## config.mk

```make
export PLATFORM = ihp-sg13g2
export DESIGN_NAME = rf_port_sched
export DESIGN_NICKNAME = d
export VERILOG_FILES = /design/src/rtl/rf_pkg.sv /design/src/rtl/rf_op_buf.sv /design/src/rtl/rf_port_sched.sv
export SDC_FILE = /design/constraint.sdc
export NUM_CORES = 1
export LEC_CHECK = 0
export ABC_AREA = 0
export BUFFER_PORTS_ARGS = -buffer_cell sg13g2_buf_4
export CAP_MARGIN = 0
export CORE_AREA = 20 20 142 194
export DETAILED_ROUTE_END_ITERATION = 8
export DIE_AREA = 0 0 162 214
export GPL_ROUTABILITY_DRIVEN = 0
export PLACE_DENSITY = 0.65
export SETUP_SLACK_MARGIN = 0.05
export SLEW_MARGIN = 10
export SYNTH_ARGS = -nofsm -noshare
export SYNTH_HDL_FRONTEND = slang
export SYNTH_SLANG_ARGS = --single-unit
```

## constraint.sdc

```tcl
create_clock -name clk -period 1.6 [get_ports clk]
set_clock_uncertainty 0.15 [all_clocks]
set_input_delay 0.08 -clock clk [delete_from_list [all_inputs] [get_ports clk]]
set_output_delay 0.08 -clock clk [all_outputs]
set_load 0.02 [all_outputs]
```

## src/rtl/rf_pkg.sv

```systemverilog
// rf_pkg: shared widths, operand-buffer state encoding and burst default for the register-file port scheduler
package rf_pkg;
  localparam int XLEN = 32;
  localparam int REG_ADDR_W = 5;
  localparam int WR_BURST_MAX_DEF = 4;
  typedef enum logic {OB_EMPTY, OB_FULL} ob_state_t;
endpackage

```

## src/rtl/rf_op_buf.sv

```systemverilog
// rf_op_buf: single-entry operand buffer between the register file and execute
// Ports:
//   clk, reset (async, active-low)
//   load            - capture d_rs1/d_rs2 this cycle (a read was granted)
//   op_ready        - execute consumes the buffered operands
//   d_rs1, d_rs2    - operand data to capture
//   op_valid        - buffer holds operands (state FULL)
//   op_rs1, op_rs2  - buffered operands, held while op_valid && !op_ready
module rf_op_buf
  import rf_pkg::*;
(
  input  logic            clk,
  input  logic            reset,
  input  logic            load,
  input  logic            op_ready,
  input  logic [XLEN-1:0] d_rs1,
  input  logic [XLEN-1:0] d_rs2,
  output logic            op_valid,
  output logic [XLEN-1:0] op_rs1,
  output logic [XLEN-1:0] op_rs2
);
  ob_state_t state, state_nxt;
  always_ff @(posedge clk or negedge reset)
    if (!reset) state <= OB_EMPTY;
    else state <= state_nxt;
  always_ff @(posedge clk or negedge reset)
    if (!reset) begin
      op_rs1 <= '0;
      op_rs2 <= '0;
    end else if (load) begin
      op_rs1 <= d_rs1;
      op_rs2 <= d_rs2;
    end
  // A load is only offered when EMPTY or FULL-and-draining, so it always lands in FULL.
  always_comb begin
    state_nxt = state;
    state_nxt = load ? OB_FULL : (state == OB_FULL && op_ready) ? OB_EMPTY : state;
  end
  assign op_valid = state == OB_FULL;
endmodule

```

## src/rtl/rf_port_sched.sv

```systemverilog
// rf_port_sched: arbitrates one register-file port between writeback and decode operand reads
// Ports:
//   clk, reset (async, active-low)
//   dec_*    - decode operand-read request (valid/ready, source addresses, source-use flags)
//   wb_*     - writeback request (valid/ready, destination, data)
//   rs1_addr, rs2_addr, read_rs1, read_rs2, rs1, rs2 - register-file read side
//   rd, rd_data, rd_write                            - register-file write side
//   op_valid, op_ready, op_rs1, op_rs2               - operands to execute
// Parameter WR_BURST_MAX: consecutive write grants tolerated while a grantable read waits.
// Optional macro RF_BYPASS_EN: a read whose used sources all match the write destination
// completes in the write cycle, taking wb_data directly.
module rf_port_sched
  import rf_pkg::*;
#(
  parameter int WR_BURST_MAX = WR_BURST_MAX_DEF
) (
  input  logic                  clk,
  input  logic                  reset,
  input  logic                  dec_valid,
  output logic                  dec_ready,
  input  logic [REG_ADDR_W-1:0] dec_rs1_addr,
  input  logic [REG_ADDR_W-1:0] dec_rs2_addr,
  input  logic                  dec_use_rs1,
  input  logic                  dec_use_rs2,
  input  logic                  wb_valid,
  output logic                  wb_ready,
  input  logic [REG_ADDR_W-1:0] wb_rd,
  input  logic signed [XLEN-1:0] wb_data,
  output logic [XLEN-1:0]       rs1_addr,
  output logic [XLEN-1:0]       rs2_addr,
  output logic [XLEN-1:0]       rd,
  output logic signed [XLEN-1:0] rd_data,
  output logic                  rd_write,
  output logic                  read_rs1,
  output logic                  read_rs2,
  input  logic [XLEN-1:0]       rs1,
  input  logic [XLEN-1:0]       rs2,
  output logic                  op_valid,
  input  logic                  op_ready,
  output logic [XLEN-1:0]       op_rs1,
  output logic [XLEN-1:0]       op_rs2
);
  localparam logic [3:0] BMAX = 4'(WR_BURST_MAX);
  logic [3:0] burst_cnt;
  logic gok, rd_pend, starve, wr_gnt, rd_gnt, byp, load;
  logic [XLEN-1:0] d_rs1, d_rs2;
  // Reset gates every grant so requesters see ready low for the whole reset.
  assign gok = !op_valid || op_ready;
  assign rd_pend = reset && dec_valid && gok;
  assign starve = rd_pend && burst_cnt == BMAX;
  assign wr_gnt = reset && wb_valid && !starve;
  assign rd_gnt = rd_pend && !wr_gnt;
`ifdef RF_BYPASS_EN
  assign byp = wr_gnt && rd_pend && wb_rd != '0 &&
               (!dec_use_rs1 || dec_rs1_addr == wb_rd) &&
               (!dec_use_rs2 || dec_rs2_addr == wb_rd);
  assign d_rs1 = !dec_use_rs1 ? '0 : byp ? wb_data : rs1;
  assign d_rs2 = !dec_use_rs2 ? '0 : byp ? wb_data : rs2;
`else
  assign byp = 1'b0;
  assign d_rs1 = dec_use_rs1 ? rs1 : '0;
  assign d_rs2 = dec_use_rs2 ? rs2 : '0;
`endif
  assign load = rd_gnt || byp;
  always_comb begin
    dec_ready = load;
    wb_ready  = wr_gnt;
    read_rs1  = rd_gnt && dec_use_rs1;
    read_rs2  = rd_gnt && dec_use_rs2;
    rs1_addr  = rd_gnt ? XLEN'(dec_rs1_addr) : '0;
    rs2_addr  = rd_gnt ? XLEN'(dec_rs2_addr) : '0;
    rd        = wr_gnt ? XLEN'(wb_rd) : '0;
    rd_data   = wr_gnt ? wb_data : '0;
    rd_write  = wr_gnt && wb_rd != '0;
  end
  // Counts writes that overtook a grantable read; reaching BMAX hands the next slot to the read.
  always_ff @(posedge clk or negedge reset)
    if (!reset) burst_cnt <= '0;
    else if (!dec_valid || dec_ready) burst_cnt <= '0;
    else if (wr_gnt && rd_pend && burst_cnt != BMAX) burst_cnt <= burst_cnt + 4'd1;
  rf_op_buf u_op_buf (
    .clk      (clk),
    .reset    (reset),
    .load     (load),
    .op_ready (op_ready),
    .d_rs1    (d_rs1),
    .d_rs2    (d_rs2),
    .op_valid (op_valid),
    .op_rs1   (op_rs1),
    .op_rs2   (op_rs2)
  );
endmodule

```

==> results of run 1 <==
==> per-stage QoR <==
stage | utilization [%] | setup slack [ns] | hold WS (ns)
after floorplan | - | 0.444 | 0.0270
after global placement | 49.6 | 0.200 | 0.106
after detailed placement | 49.6 | 0.0895 | 0.106
after CTS | 61.5 | 0.0506 | 0.00365
after global routing | 61.7 | 0.0160 | 0.00730
final | 61.7 | 0.128 | 0.00355
==> sequential cells by signal (all words and copies together), names as in the netlist <==
signal             flops
u_op_buf.op_valid      1
u_op_buf.op_rs2       32
u_op_buf.op_rs1       32
burst_cnt              4
==> cell families (layout without fill, tap and decap cells) <==
| family | Yosys count | count (layout) | share of synthesized area, % |
|---|---|---|---|
| simple gates | 140 | 140 | 17.1 |
| other cells | 1 | 81 | 0.107 |
| compound gates | 135 | 135 | 18.2 |
| buf+inv | 120 | 432 | 14.6 |
| flops | 69 | 69 | 50.0 |
==> path summary, 6_finish.rpt <==
path	start	slack [ns]	end
max reg2reg	burst_cnt[2]$_DFFE_PN0P_	0.18	u_op_buf.op_rs1[4]$_DFFE_PN0P_
max in group asynchronous	reset	0.24	u_op_buf.op_rs1[24]$_DFFE_PN0P_
min reg2reg	u_op_buf.op_rs1[21]$_DFFE_PN0P_	0.14	u_op_buf.op_rs1[21]$_DFFE_PN0P_
min	dec_use_rs1	0.004	u_op_buf.op_rs1[31]$_DFFE_PN0P_
max	burst_cnt[1]$_DFFE_PN0P_	0.13	rd_data[17]
min in group asynchronous	reset	0.22	u_op_buf.op_rs2[8]$_DFFE_PN0P_
==> worst max-delay path, delay by kind of cell (launching register included) <==
family | cells | cell delay [ns]
buffers and inverters | 3 | 0.36
DFF | 1 | 0.22
and+or+nand+nor | 4 | 0.36
==> routing by layer <==
layer	wire [µm]	GRT usage [%]	share of wire, %
Metal5	0	0	0
Metal4	347	0.0792	1.3
Metal3	12500	16.4	49
Metal2	12900	24.2	50
==> layout by cell type (no fill, tap or decap), types with 3 or more instances in the layout <==
master,n
buf_4,237
nand2b_1,3
nand3_1,4
tielo,81
dlygate4sd3_1,97
buf_2,8
inv_1,14
buf_1,57
buf_16,16
and2_1,51
nor2_1,3
a21oi_1,3
nand2_1,69
dfrbpq_1,67
o21ai_1,129
==> power breakdown <==
part	internal, mW	switching, mW
sequential	2.63	0.0973
combinational	0.615	0.594
clock	1.51	0.627
total	4.76	1.32
==> cell usage after synthesis <==
cell type / n
nor4_1: 1
a21oi_1: 4
buf_1: 97
nand4_1: 2
dfrbpq_1: 69
nand2_1: 69
o21ai_1: 129
buf_2: 13
or3_1: 1
nor2b_2: 2
nor2b_1: 1
or2_1: 1
nand2b_2: 1
buf_8: 6
and2_1: 51
a22oi_1: 2
tielo: 1
nand3_1: 4
nand2b_1: 3
inv_2: 1
nor2_1: 4
inv_1: 3
==> cell type report <==
| type | instances | area (µm²) |
|---|---|---|
| Inverter | 4 | 27.2 |
| Clock buffer | 17 | 749 |
| Timing Repair Buffer | 400 | 5530 |
| Clock inverter | 11 | 59.9 |
| Fill cell | 1009 | 7920 |
| Tie cell | 81 | 588 |
| Multi-Input combinational cell | 275 | 2400 |
| Sequential cell | 69 | 3380 |
==> what timing repair did <==
action / in CTS / in global routing
setup endpoints to repair: 24 / 38
endpoints found under the hold margin: 72 / 0
pin swaps: 3 / 1
hold buffers: 97 / 0
gates resized for setup: 5 / 9
setup buffers: 8 / 0
==> reports/qor.yml, run 1 <==
status:
  status: "complete, but fails checks"
  violations: "fanout limit"
route:
  drt-initial-drc-count: 211
  num_vias: 4222
  avgRoutedWirePerCell_um: 30.0
  drtAntennaViolNets: 0
  drc: 0
  drtPass1Iterations: 4
  routed_via_density: 4.93
  wl_um: 25700
floorplanning:
  rows: 45
  tap_cells: 0
  io_pins: 316
  dieArea_um2: 34700
  die_w_um: 162
  die_h_um: 214
  start_util_pct: 32.7
  core_area_um2: 20700
pwr:
  finalPower_mw: 6.08
  vdd_drop_max_mv: 19.1
  cellLeakagePower_nw: 643
  power_density_nw_per_um2: 477
yosys:
  synth_area_leaders: "dfrbpq_1, o21ai_1, buf_1, nand2_1, and2_1"
  ys_types: 22
  syn_inst: 465
  synth_top_area_cell: "dfrbpq_1"
  ys_seq_area_share_pct: 50.0
  ys_warn_count: 1
  ys_ff_latch: 69
  syn_area_um2: 6760
  avgSynthCellArea_um2: 14.5
  synth_top_area_share_pct: 50.0
cts:
  clk_latency_ns: 0.29
  cts_made_buffers: 17
  clkSlewWorstSetupHoldPaths_ns: 0.03
  clockBufferDepth: 2
  h-tree-depth: 4
  clock-sinks: 69
  cts-root-buf: "buf_8"
  cts_tree: "done"
timing:
  worst_pin_slew_ns: 0.238
  drv_fanout: 1
  finalSetupTns_ns: 0
  setup_viol: 0
  hold_viol_final: 0
  fmax_mhz: 679
  rsz0062_at_grt: "true"
  post-route-period-util_pct: 92.0
  slew_viol_final: 0
  finalCriticalPeriod_ns: 1.47
  slew_headroom_pct: 90.5
grt:
  antenna_found_initial: 0
  grt_overflow: 0
  track_usage_pct: 9.95
  grt_max_degree: 17
  grt_pass1_vias: 4633
  grt_pass1_wl_um: 37200
critical_path:
  critical_path.max_fanout: 8
  cp-start-kind: "flop"
  critPathRequiredTime_ns: 1.37
  cp_slowest_stage_delay_ns: 0.22
  endpoint_kind: "output port"
  crit_chain: "nor2_2, nand4_1, nor2b_2, buf_4, buf_2, and2_1, buf_4"
  r2r_cells: 8
  arrival_ns: 1.24
  path_class: "flop to output port"
  cp_common_cell: "buf_4"
  crit_slowest_cell: "dfrbpq_1"
hold_path:
  min_path_type: "primary input to flop"
  whs_path_depth: 4
finish:
  stdcell_count: 857
  postLayoutCellArea_um2: 12700
  area_delta_synth_final_pct: 88.4
  drive_gt1_share_pct: 31.6
  num_antenna_cells: 0
  nets: 966
place:
  placed_cell_area_um2: 10200
  dp.cells: 724
  io_buffers: 234
  dp_hpwl_um: 19900
job:
  maxCapViolations: 0
No activity file was read; power rests on OpenSTA's default activity.
==> run 2: changes to the inputs <==
--- a/config.mk
+++ b/config.mk
@@ -12,6 +12,7 @@
 export DETAILED_ROUTE_END_ITERATION = 8
 export DIE_AREA = 0 0 162 214
 export GPL_ROUTABILITY_DRIVEN = 0
+export HOLD_SLACK_MARGIN = 0.02
 export PLACE_DENSITY = 0.65
 export SETUP_SLACK_MARGIN = 0.05
 export SLEW_MARGIN = 10
==> run 2 against run 1 <==
The run still ends with fanout limit unresolved. Sequential power hardly changed. Largest cell class unchanged. Via count is 1.2% higher. Cell count is 1.6% higher. Critical path depth stayed put. Fmax is 0.18% lower. Wire length is 0.73% higher. Core utilization is 1.1 points higher. Critical endpoint is now rd_data[16]. Worst hold slack better by 0.045 ns.
==> reports/qor.yml, run 2 (synthesis gave the netlist of run 1 again) <==
status:
  status: "complete, but fails checks"
  violations: "fanout limit"
route:
  num_vias: 4272  # +1.2%
  drt-initial-drc-count: 200  # -5.2%
  drtAntennaViolNets: 0  # unchanged
  drtPass1Iterations: 4  # unchanged
  routed_via_density: 4.90  # -0.44%
  drc: 0  # unchanged
  wl_um: 25900  # +0.73%
  avgRoutedWirePerCell_um: 29.8  # -0.89%
floorplanning:
  start_util_pct: 32.7  # unchanged
  tap_cells: 0  # unchanged
  die_h_um: 214  # unchanged
  io_pins: 316  # unchanged
  dieArea_um2: 34700  # unchanged
  core_area_um2: 20700  # unchanged
  rows: 45  # unchanged
  die_w_um: 162  # unchanged
hold_path:
  whs_path_depth: 4  # unchanged
  holdCritStartpoint: "dec_use_rs2"
  holdPathEnd: "u_op_buf.op_rs2[31]$_DFFE_PN0P_"
  min_path_type: "primary input to flop"
place:
  dp_slack_ns: 0.0895  # unchanged
  dp_hpwl_um: 19900  # unchanged
  io_buffers: 234  # unchanged
cts:
  cts_tree: "done"
  clkSlewWorstSetupHoldPaths_ns: 0.03  # about the same
  cts_made_buffers: 17  # unchanged
  clockBufferDepth: 2  # unchanged
  h-tree-depth: 4  # unchanged
  clk_latency_ns: 0.29  # about the same
  clock-sinks: 69  # unchanged
  cts-root-buf: "buf_8"
critical_path:
  arrival_ns: 1.24  # about the same
  r2r_cells: 8  # unchanged
  path_class: "flop to output port"
  cp-start-kind: "flop"
  r2r-start: "burst_cnt[2]$_DFFE_PN0P_"
  r2r_end: "u_op_buf.op_rs1[4]$_DFFE_PN0P_"
  rrSetupSlack_ns: 0.18  # about the same
  critical_path.max_fanout: 8  # unchanged
  critPathRequiredTime_ns: 1.37  # about the same
  endpoint_kind: "output port"
pwr:
  vdd_drop_max_mv: 19.1  # +0.14%
  cellLeakagePower_nw: 633  # -1.5%
  finalPower_mw: 6.10  # +0.30%
  power_density_nw_per_um2: 470  # -1.5%
timing:
  slew_viol_final: 0  # unchanged
  fmax_mhz: 678  # -0.18%
  post-route-period-util_pct: 92.2  # +0.17 points
  rsz0062_at_grt: "true"
  finalCriticalPeriod_ns: 1.47  # +0.00273 ns
  worst_pin_slew_ns: 0.235  # -0.00359 ns
  hold_viol_final: 0  # unchanged
  hold-worst-slack_ns: 0.0481  # +0.0446 ns
  finalSetupTns_ns: 0  # unchanged
  finalWorstSetupSlack_ns: 0.125  # -0.00273 ns
  slew_headroom_pct: 90.6  # +0.14 points
  drv_fanout: 1  # unchanged
  setup_viol: 0  # unchanged
grt:
  grt_pass1_wl_um: 37400  # +0.78%
  antenna_found_initial: 0  # unchanged
  grt_overflow: 0  # unchanged
  grt_pass1_vias: 4665  # +0.69%
  track_usage_pct: 10.0  # +0.069 points
  grt_max_degree: 17  # unchanged
finish:
  final_common_cell: "buf_4"
  num_antenna_cells: 0  # unchanged
  area_delta_synth_final_pct: 91.8
  top_regs: "u_op_buf.op_rs1 x32, u_op_buf.op_rs2 x32, burst_cnt x4"
  nets: 980  # +1.4%
  final_cell_mix: "buf_4, o21ai_1, dlygate4sd3_1"
  drive_gt1_share_pct: 31.1  # -0.51 points
job:
  maxCapViolations: 0  # unchanged
run 2: changes by cell type in the layout (fill, tap and decap cells not counted), sizes merged:
cell	delta
dlygate4sd3	+14
run 2: worst max-delay path, cell delays in order (launching register included):
cell	delay (ns)
dfrbpq_1	0.22
nor2_2	0.06
nand4_1	0.05
nor2b_2	0.14
buf_4	0.14
buf_2	0.11
and2_1	0.11
buf_4	0.11
run 2: power by group:
part | internal, mW | switching [mW]
logic | 0.633 | 0.597
registers | 2.63 | 0.0970
clock network | 1.51 | 0.624
total | 4.78 | 1.32
run 2: layout make-up:
| class | instances | area, µm² |
|---|---|---|
| tie | 81 | 588 |
| clock inverter | 11 | 59.9 |
| multi-input combinational | 275 | 2400 |
| timing repair buffer | 414 | 5760 |
| fill | 997 | 7690 |
| inverter | 4 | 27.2 |
| clock buffer | 17 | 749 |
| sequential | 69 | 3380 |
run 2: worst max path at each step:
stage                                   from                        endpoint  slack [ns]  cells past startpoint
detailed placement  burst_cnt[0]$_DFFE_PN0P_  u_op_buf.op_rs1[6]$_DFFE_PN0P_        0.09                      7
finish              burst_cnt[1]$_DFFE_PN0P_                     rd_data[16]        0.13                      7
global placement    burst_cnt[0]$_DFFE_PN0P_  u_op_buf.op_rs1[7]$_DFFE_PN0P_        0.20                      7
global route        burst_cnt[1]$_DFFE_PN0P_                     rd_data[17]        0.02                      7
CTS                 burst_cnt[0]$_DFFE_PN0P_                      rd_data[6]        0.05                      7
floorplan           burst_cnt[2]$_DFFE_PN0P_                        read_rs1        0.44                      7
run 2: per-stage QoR:
stage / instances / util, % / area, µm²
floorplan: 545 / - / 7340
global placement: 724 / 49.6 / 10200
global route: 871 / 62.8 / 13000
detailed placement: 724 / 49.6 / 10200
finish: 871 / 62.8 / 13000
CTS: 871 / 62.6 / 12900
run 2: repair_timing:
item | CTS | global route
hold endpoints to repair | 72 | 0
setup buffers | 8 | 0
gates resized for setup | 5 | 9
pin swaps | 3 | 1
cloned | 0 | 0
setup endpoints to repair | 24 | 38
hold buffers | 111 | 0
run 2: per-layer routing:
| metal | global-route usage [%] | wire, µm | vias to the layer above |
|---|---|---|---|
| Metal2 | 24.5 | 12900 | 1968 |
| Metal5 | 0 | 2 | - |
| Metal1 | - | - | 2222 |
| Metal3 | 16.5 | 12500 | 80 |
| Metal4 | 0.0792 | 501 | 2 |
==> run 3: changes to the inputs <==
--- a/config.mk
+++ b/config.mk
@@ -12,7 +12,7 @@
 export DETAILED_ROUTE_END_ITERATION = 8
 export DIE_AREA = 0 0 162 214
 export GPL_ROUTABILITY_DRIVEN = 0
-export HOLD_SLACK_MARGIN = 0.02
+export HOLD_SLACK_MARGIN = 0.12
 export PLACE_DENSITY = 0.65
 export SETUP_SLACK_MARGIN = 0.05
 export SLEW_MARGIN = 10
==> constraint.sdc (replaced) <==
create_clock -name clk -period 1.66 [get_ports clk]
set_clock_uncertainty 0.15 [all_clocks]
set_input_delay 0.083 -clock clk [delete_from_list [all_inputs] [get_ports clk]]
set_output_delay 0.083 -clock clk [all_outputs]
set_load 0.02 [all_outputs]
==> run 3 against run 2 <==
Cell count rose by 1.6%. Register-to-register slack got worse by 0.10 ns. Clock power fell by 5%. Clock-buffer cell count did not move. Core utilization rose by 1.0 points. Global-route usage fell by 0.12 points. Wire length fell by 0.36%. Via count rose by 2.6%. Power fell by 3.4%. The run still ends with fanout limit unresolved. Sequential cell count did not move. Die area did not move.
==> reports/qor.yml, run 3 (synthesis gave the netlist of run 1 again) <==
place:
  io_buffers: 234  # unchanged
  dp_hpwl_um: 19800  # -0.47%
status:
  violations: "fanout limit"
  status: "complete, but fails checks"
cts:
  cts_made_buffers: 17  # unchanged
  h-tree-depth: 4  # unchanged
  clockBufferDepth: 2  # unchanged
  clock-sinks: 69  # unchanged
  cts_tree: "done"
  clkSlewWorstSetupHoldPaths_ns: 0.03  # about the same
  clk_latency_ns: 0.29  # about the same
  cts-root-buf: "buf_8"
pwr:
  cellLeakagePower_nw: 622  # -1.8%
  vdd_drop_max_mv: 9.38  # -51%
  power_density_nw_per_um2: 447  # -5.0%
timing:
  slew_viol_final: 0  # unchanged
  finalSetupTns_ns: 0  # unchanged
  rsz0062_at_grt: "true"
  finalCriticalPeriod_ns: 1.58
  setup_viol: 0  # unchanged
  slew_headroom_pct: 91.0  # +0.31 points
  worst_pin_slew_ns: 0.227  # -0.00765 ns
  post-route-period-util_pct: 95.4
  fmax_mhz: 631
  hold_viol_final: 0  # unchanged
  drv_fanout: 1  # unchanged
critical_path:
  path_class: "flop to flop"
  cp_common_cell: "buf_1"
  rrSetupSlack_ns: 0.08  # -0.10 ns
  critical_path.max_fanout: 6  # -2
  critPathRequiredTime_ns: 1.67  # +0.30 ns
  r2r_end: "u_op_buf.op_rs2[9]$_DFFE_PN0P_"
  crit_chain: "nor2b_2, a21oi_2, or2_2, buf_1, buf_1, buf_1, buf_1, buf_1, buf_1, o21ai_1"
  cp-start-kind: "flop"
  r2r_cells: 10  # +2
  crit_slowest_cell: "dfrbpq_2"
  arrival_ns: 1.59  # +0.35 ns
  endpoint_kind: "flop"
  r2r-start: "burst_cnt[2]$_DFFE_PN0P_"
  cp_slowest_stage_delay_ns: 0.20  # -0.02 ns
route:
  metal4WireLength_um: 502  # +0.20%
  drc: 0  # unchanged
  metal2Wirelength_um: 12600  # -2.1%
  top_layer_used: "Metal5"
  drtAntennaViolNets: 0  # unchanged
  drt-initial-drc-count: 213  # +6.5%
  routed_via_density: 4.95  # +0.95%
  num_vias: 4382  # +2.6%
  drtPass1Iterations: 4  # unchanged
  avgRoutedWirePerCell_um: 29.2  # -1.9%
  metal3_wirelength_um: 12700  # +1.3%
  wl_um: 25800  # -0.36%
grt:
  grt_pass1_vias: 4652  # -0.28%
  antenna_found_initial: 0  # unchanged
  grt_pass1_wl_um: 37100  # -0.85%
  grt_max_degree: 17  # unchanged
  track_usage_pct: 9.90  # -0.12 points
  grt_overflow: 0  # unchanged
floorplanning:
  dieArea_um2: 34700  # unchanged
  io_pins: 316  # unchanged
  tap_cells: 0  # unchanged
  start_util_pct: 32.7  # unchanged
  rows: 45  # unchanged
  die_w_um: 162  # unchanged
  die_h_um: 214  # unchanged
  core_area_um2: 20700  # unchanged
job:
  maxCapViolations: 0  # unchanged
finish:
  top_regs: "u_op_buf.op_rs1 x32, u_op_buf.op_rs2 x32, burst_cnt x4"
  final_cell_mix: "buf_4, o21ai_1, dlygate4sd3_1"
  utilization_pct: 63.8  # +1.0 points
  num_antenna_cells: 0  # unchanged
  fillers: 997  # unchanged
  area_delta_synth_final_pct: 94.9
  final_common_cell: "buf_4"
  nets: 994  # +1.4%
  drive_gt1_share_pct: 30.8  # -0.27 points
hold_path:
  min_path_type: "primary input to flop"
  holdPathEnd: "u_op_buf.op_rs1[9]$_DFFE_PN0P_"
  holdCritStartpoint: "dec_use_rs1"
  whs_path_depth: 5  # +1
-- run 3: per-layer routing --
metal / vias up / GRT usage [%]
Metal4: 6 / 0.106
Metal2: 2031 / 23.9
Metal3: 93 / 16.4
Metal5: - / 0
Metal1: 2252 / -
-- run 3: worst max path at each step --
stage / slack [ns] / end / startpoint / depth (start not counted)
6_report: 0.08 / u_op_buf.op_rs2[9]$_DFFE_PN0P_ / burst_cnt[2]$_DFFE_PN0P_ / 10
5_1_grt: -0.01 / u_op_buf.op_rs2[4]$_DFFE_PN0P_ / u_op_buf.op_valid$_DFFE_PN0P_ / 10
4_1_cts: 0.05 / rs2_addr[3] / burst_cnt[2]$_DFFE_PN0P_ / 7
3_5_place_dp: 0.13 / u_op_buf.op_rs1[2]$_DFFE_PN0P_ / burst_cnt[0]$_DFFE_PN0P_ / 7
3_3_place_gp: 0.21 / rs2_addr[1] / op_ready / 8
2_1_floorplan: 0.50 / read_rs1 / burst_cnt[2]$_DFFE_PN0P_ / 7
-- run 3: where the power goes --
group	internal, mW	switching, mW
Clock	1.46	0.585
Sequential	2.54	0.0922
Combinational	0.637	0.578
-- run 3: repair_timing --
action                     CTS  global route
hold endpoints to repair    78             0
pin swaps                    2             2
hold buffers               125             0
setup buffers                3             5
resized for setup            4            14
cloned                       0             0
setup endpoints to repair   26            46
-- run 3: cell type report --
class	count	area (µm²)	share of cell area (%)
clock buffer	17	749	5.69
tie	81	588	4.46
inverter	4	27.2	0.206
sequential	69	3380	25.7
clock inverter	11	59.9	0.454
multi-input combinational	275	2400	18.2
timing repair buffer	428	5970	45.3
-- run 3: stage by stage --
step | total power [mW] | hold WS (ns) | instance area (µm²) | setup WS, ns | instances
finish | 5.89 | 0.128 | 13200 | 0.0763 | 885
global route | 6.08 | 0.141 | 13200 | -0.0123 | 885
CTS | 5.88 | 0.121 | 13100 | 0.0502 | 880
detailed placement | 3.64 | 0.108 | 10200 | 0.132 | 724
global placement | 3.62 | 0.109 | 10200 | 0.210 | 724
floorplan | 3.08 | 0.0300 | 7340 | 0.501 | 545
-- run 3: worst max-delay path: cells and delay by family (launching register included) --
kind                   cells  cell delay, ns
flip-flops                 1            0.20
AND/OR/NAND/NOR            2            0.32
buffers and inverters      6            0.55
AO/OA/AOI/OAI              2            0.23
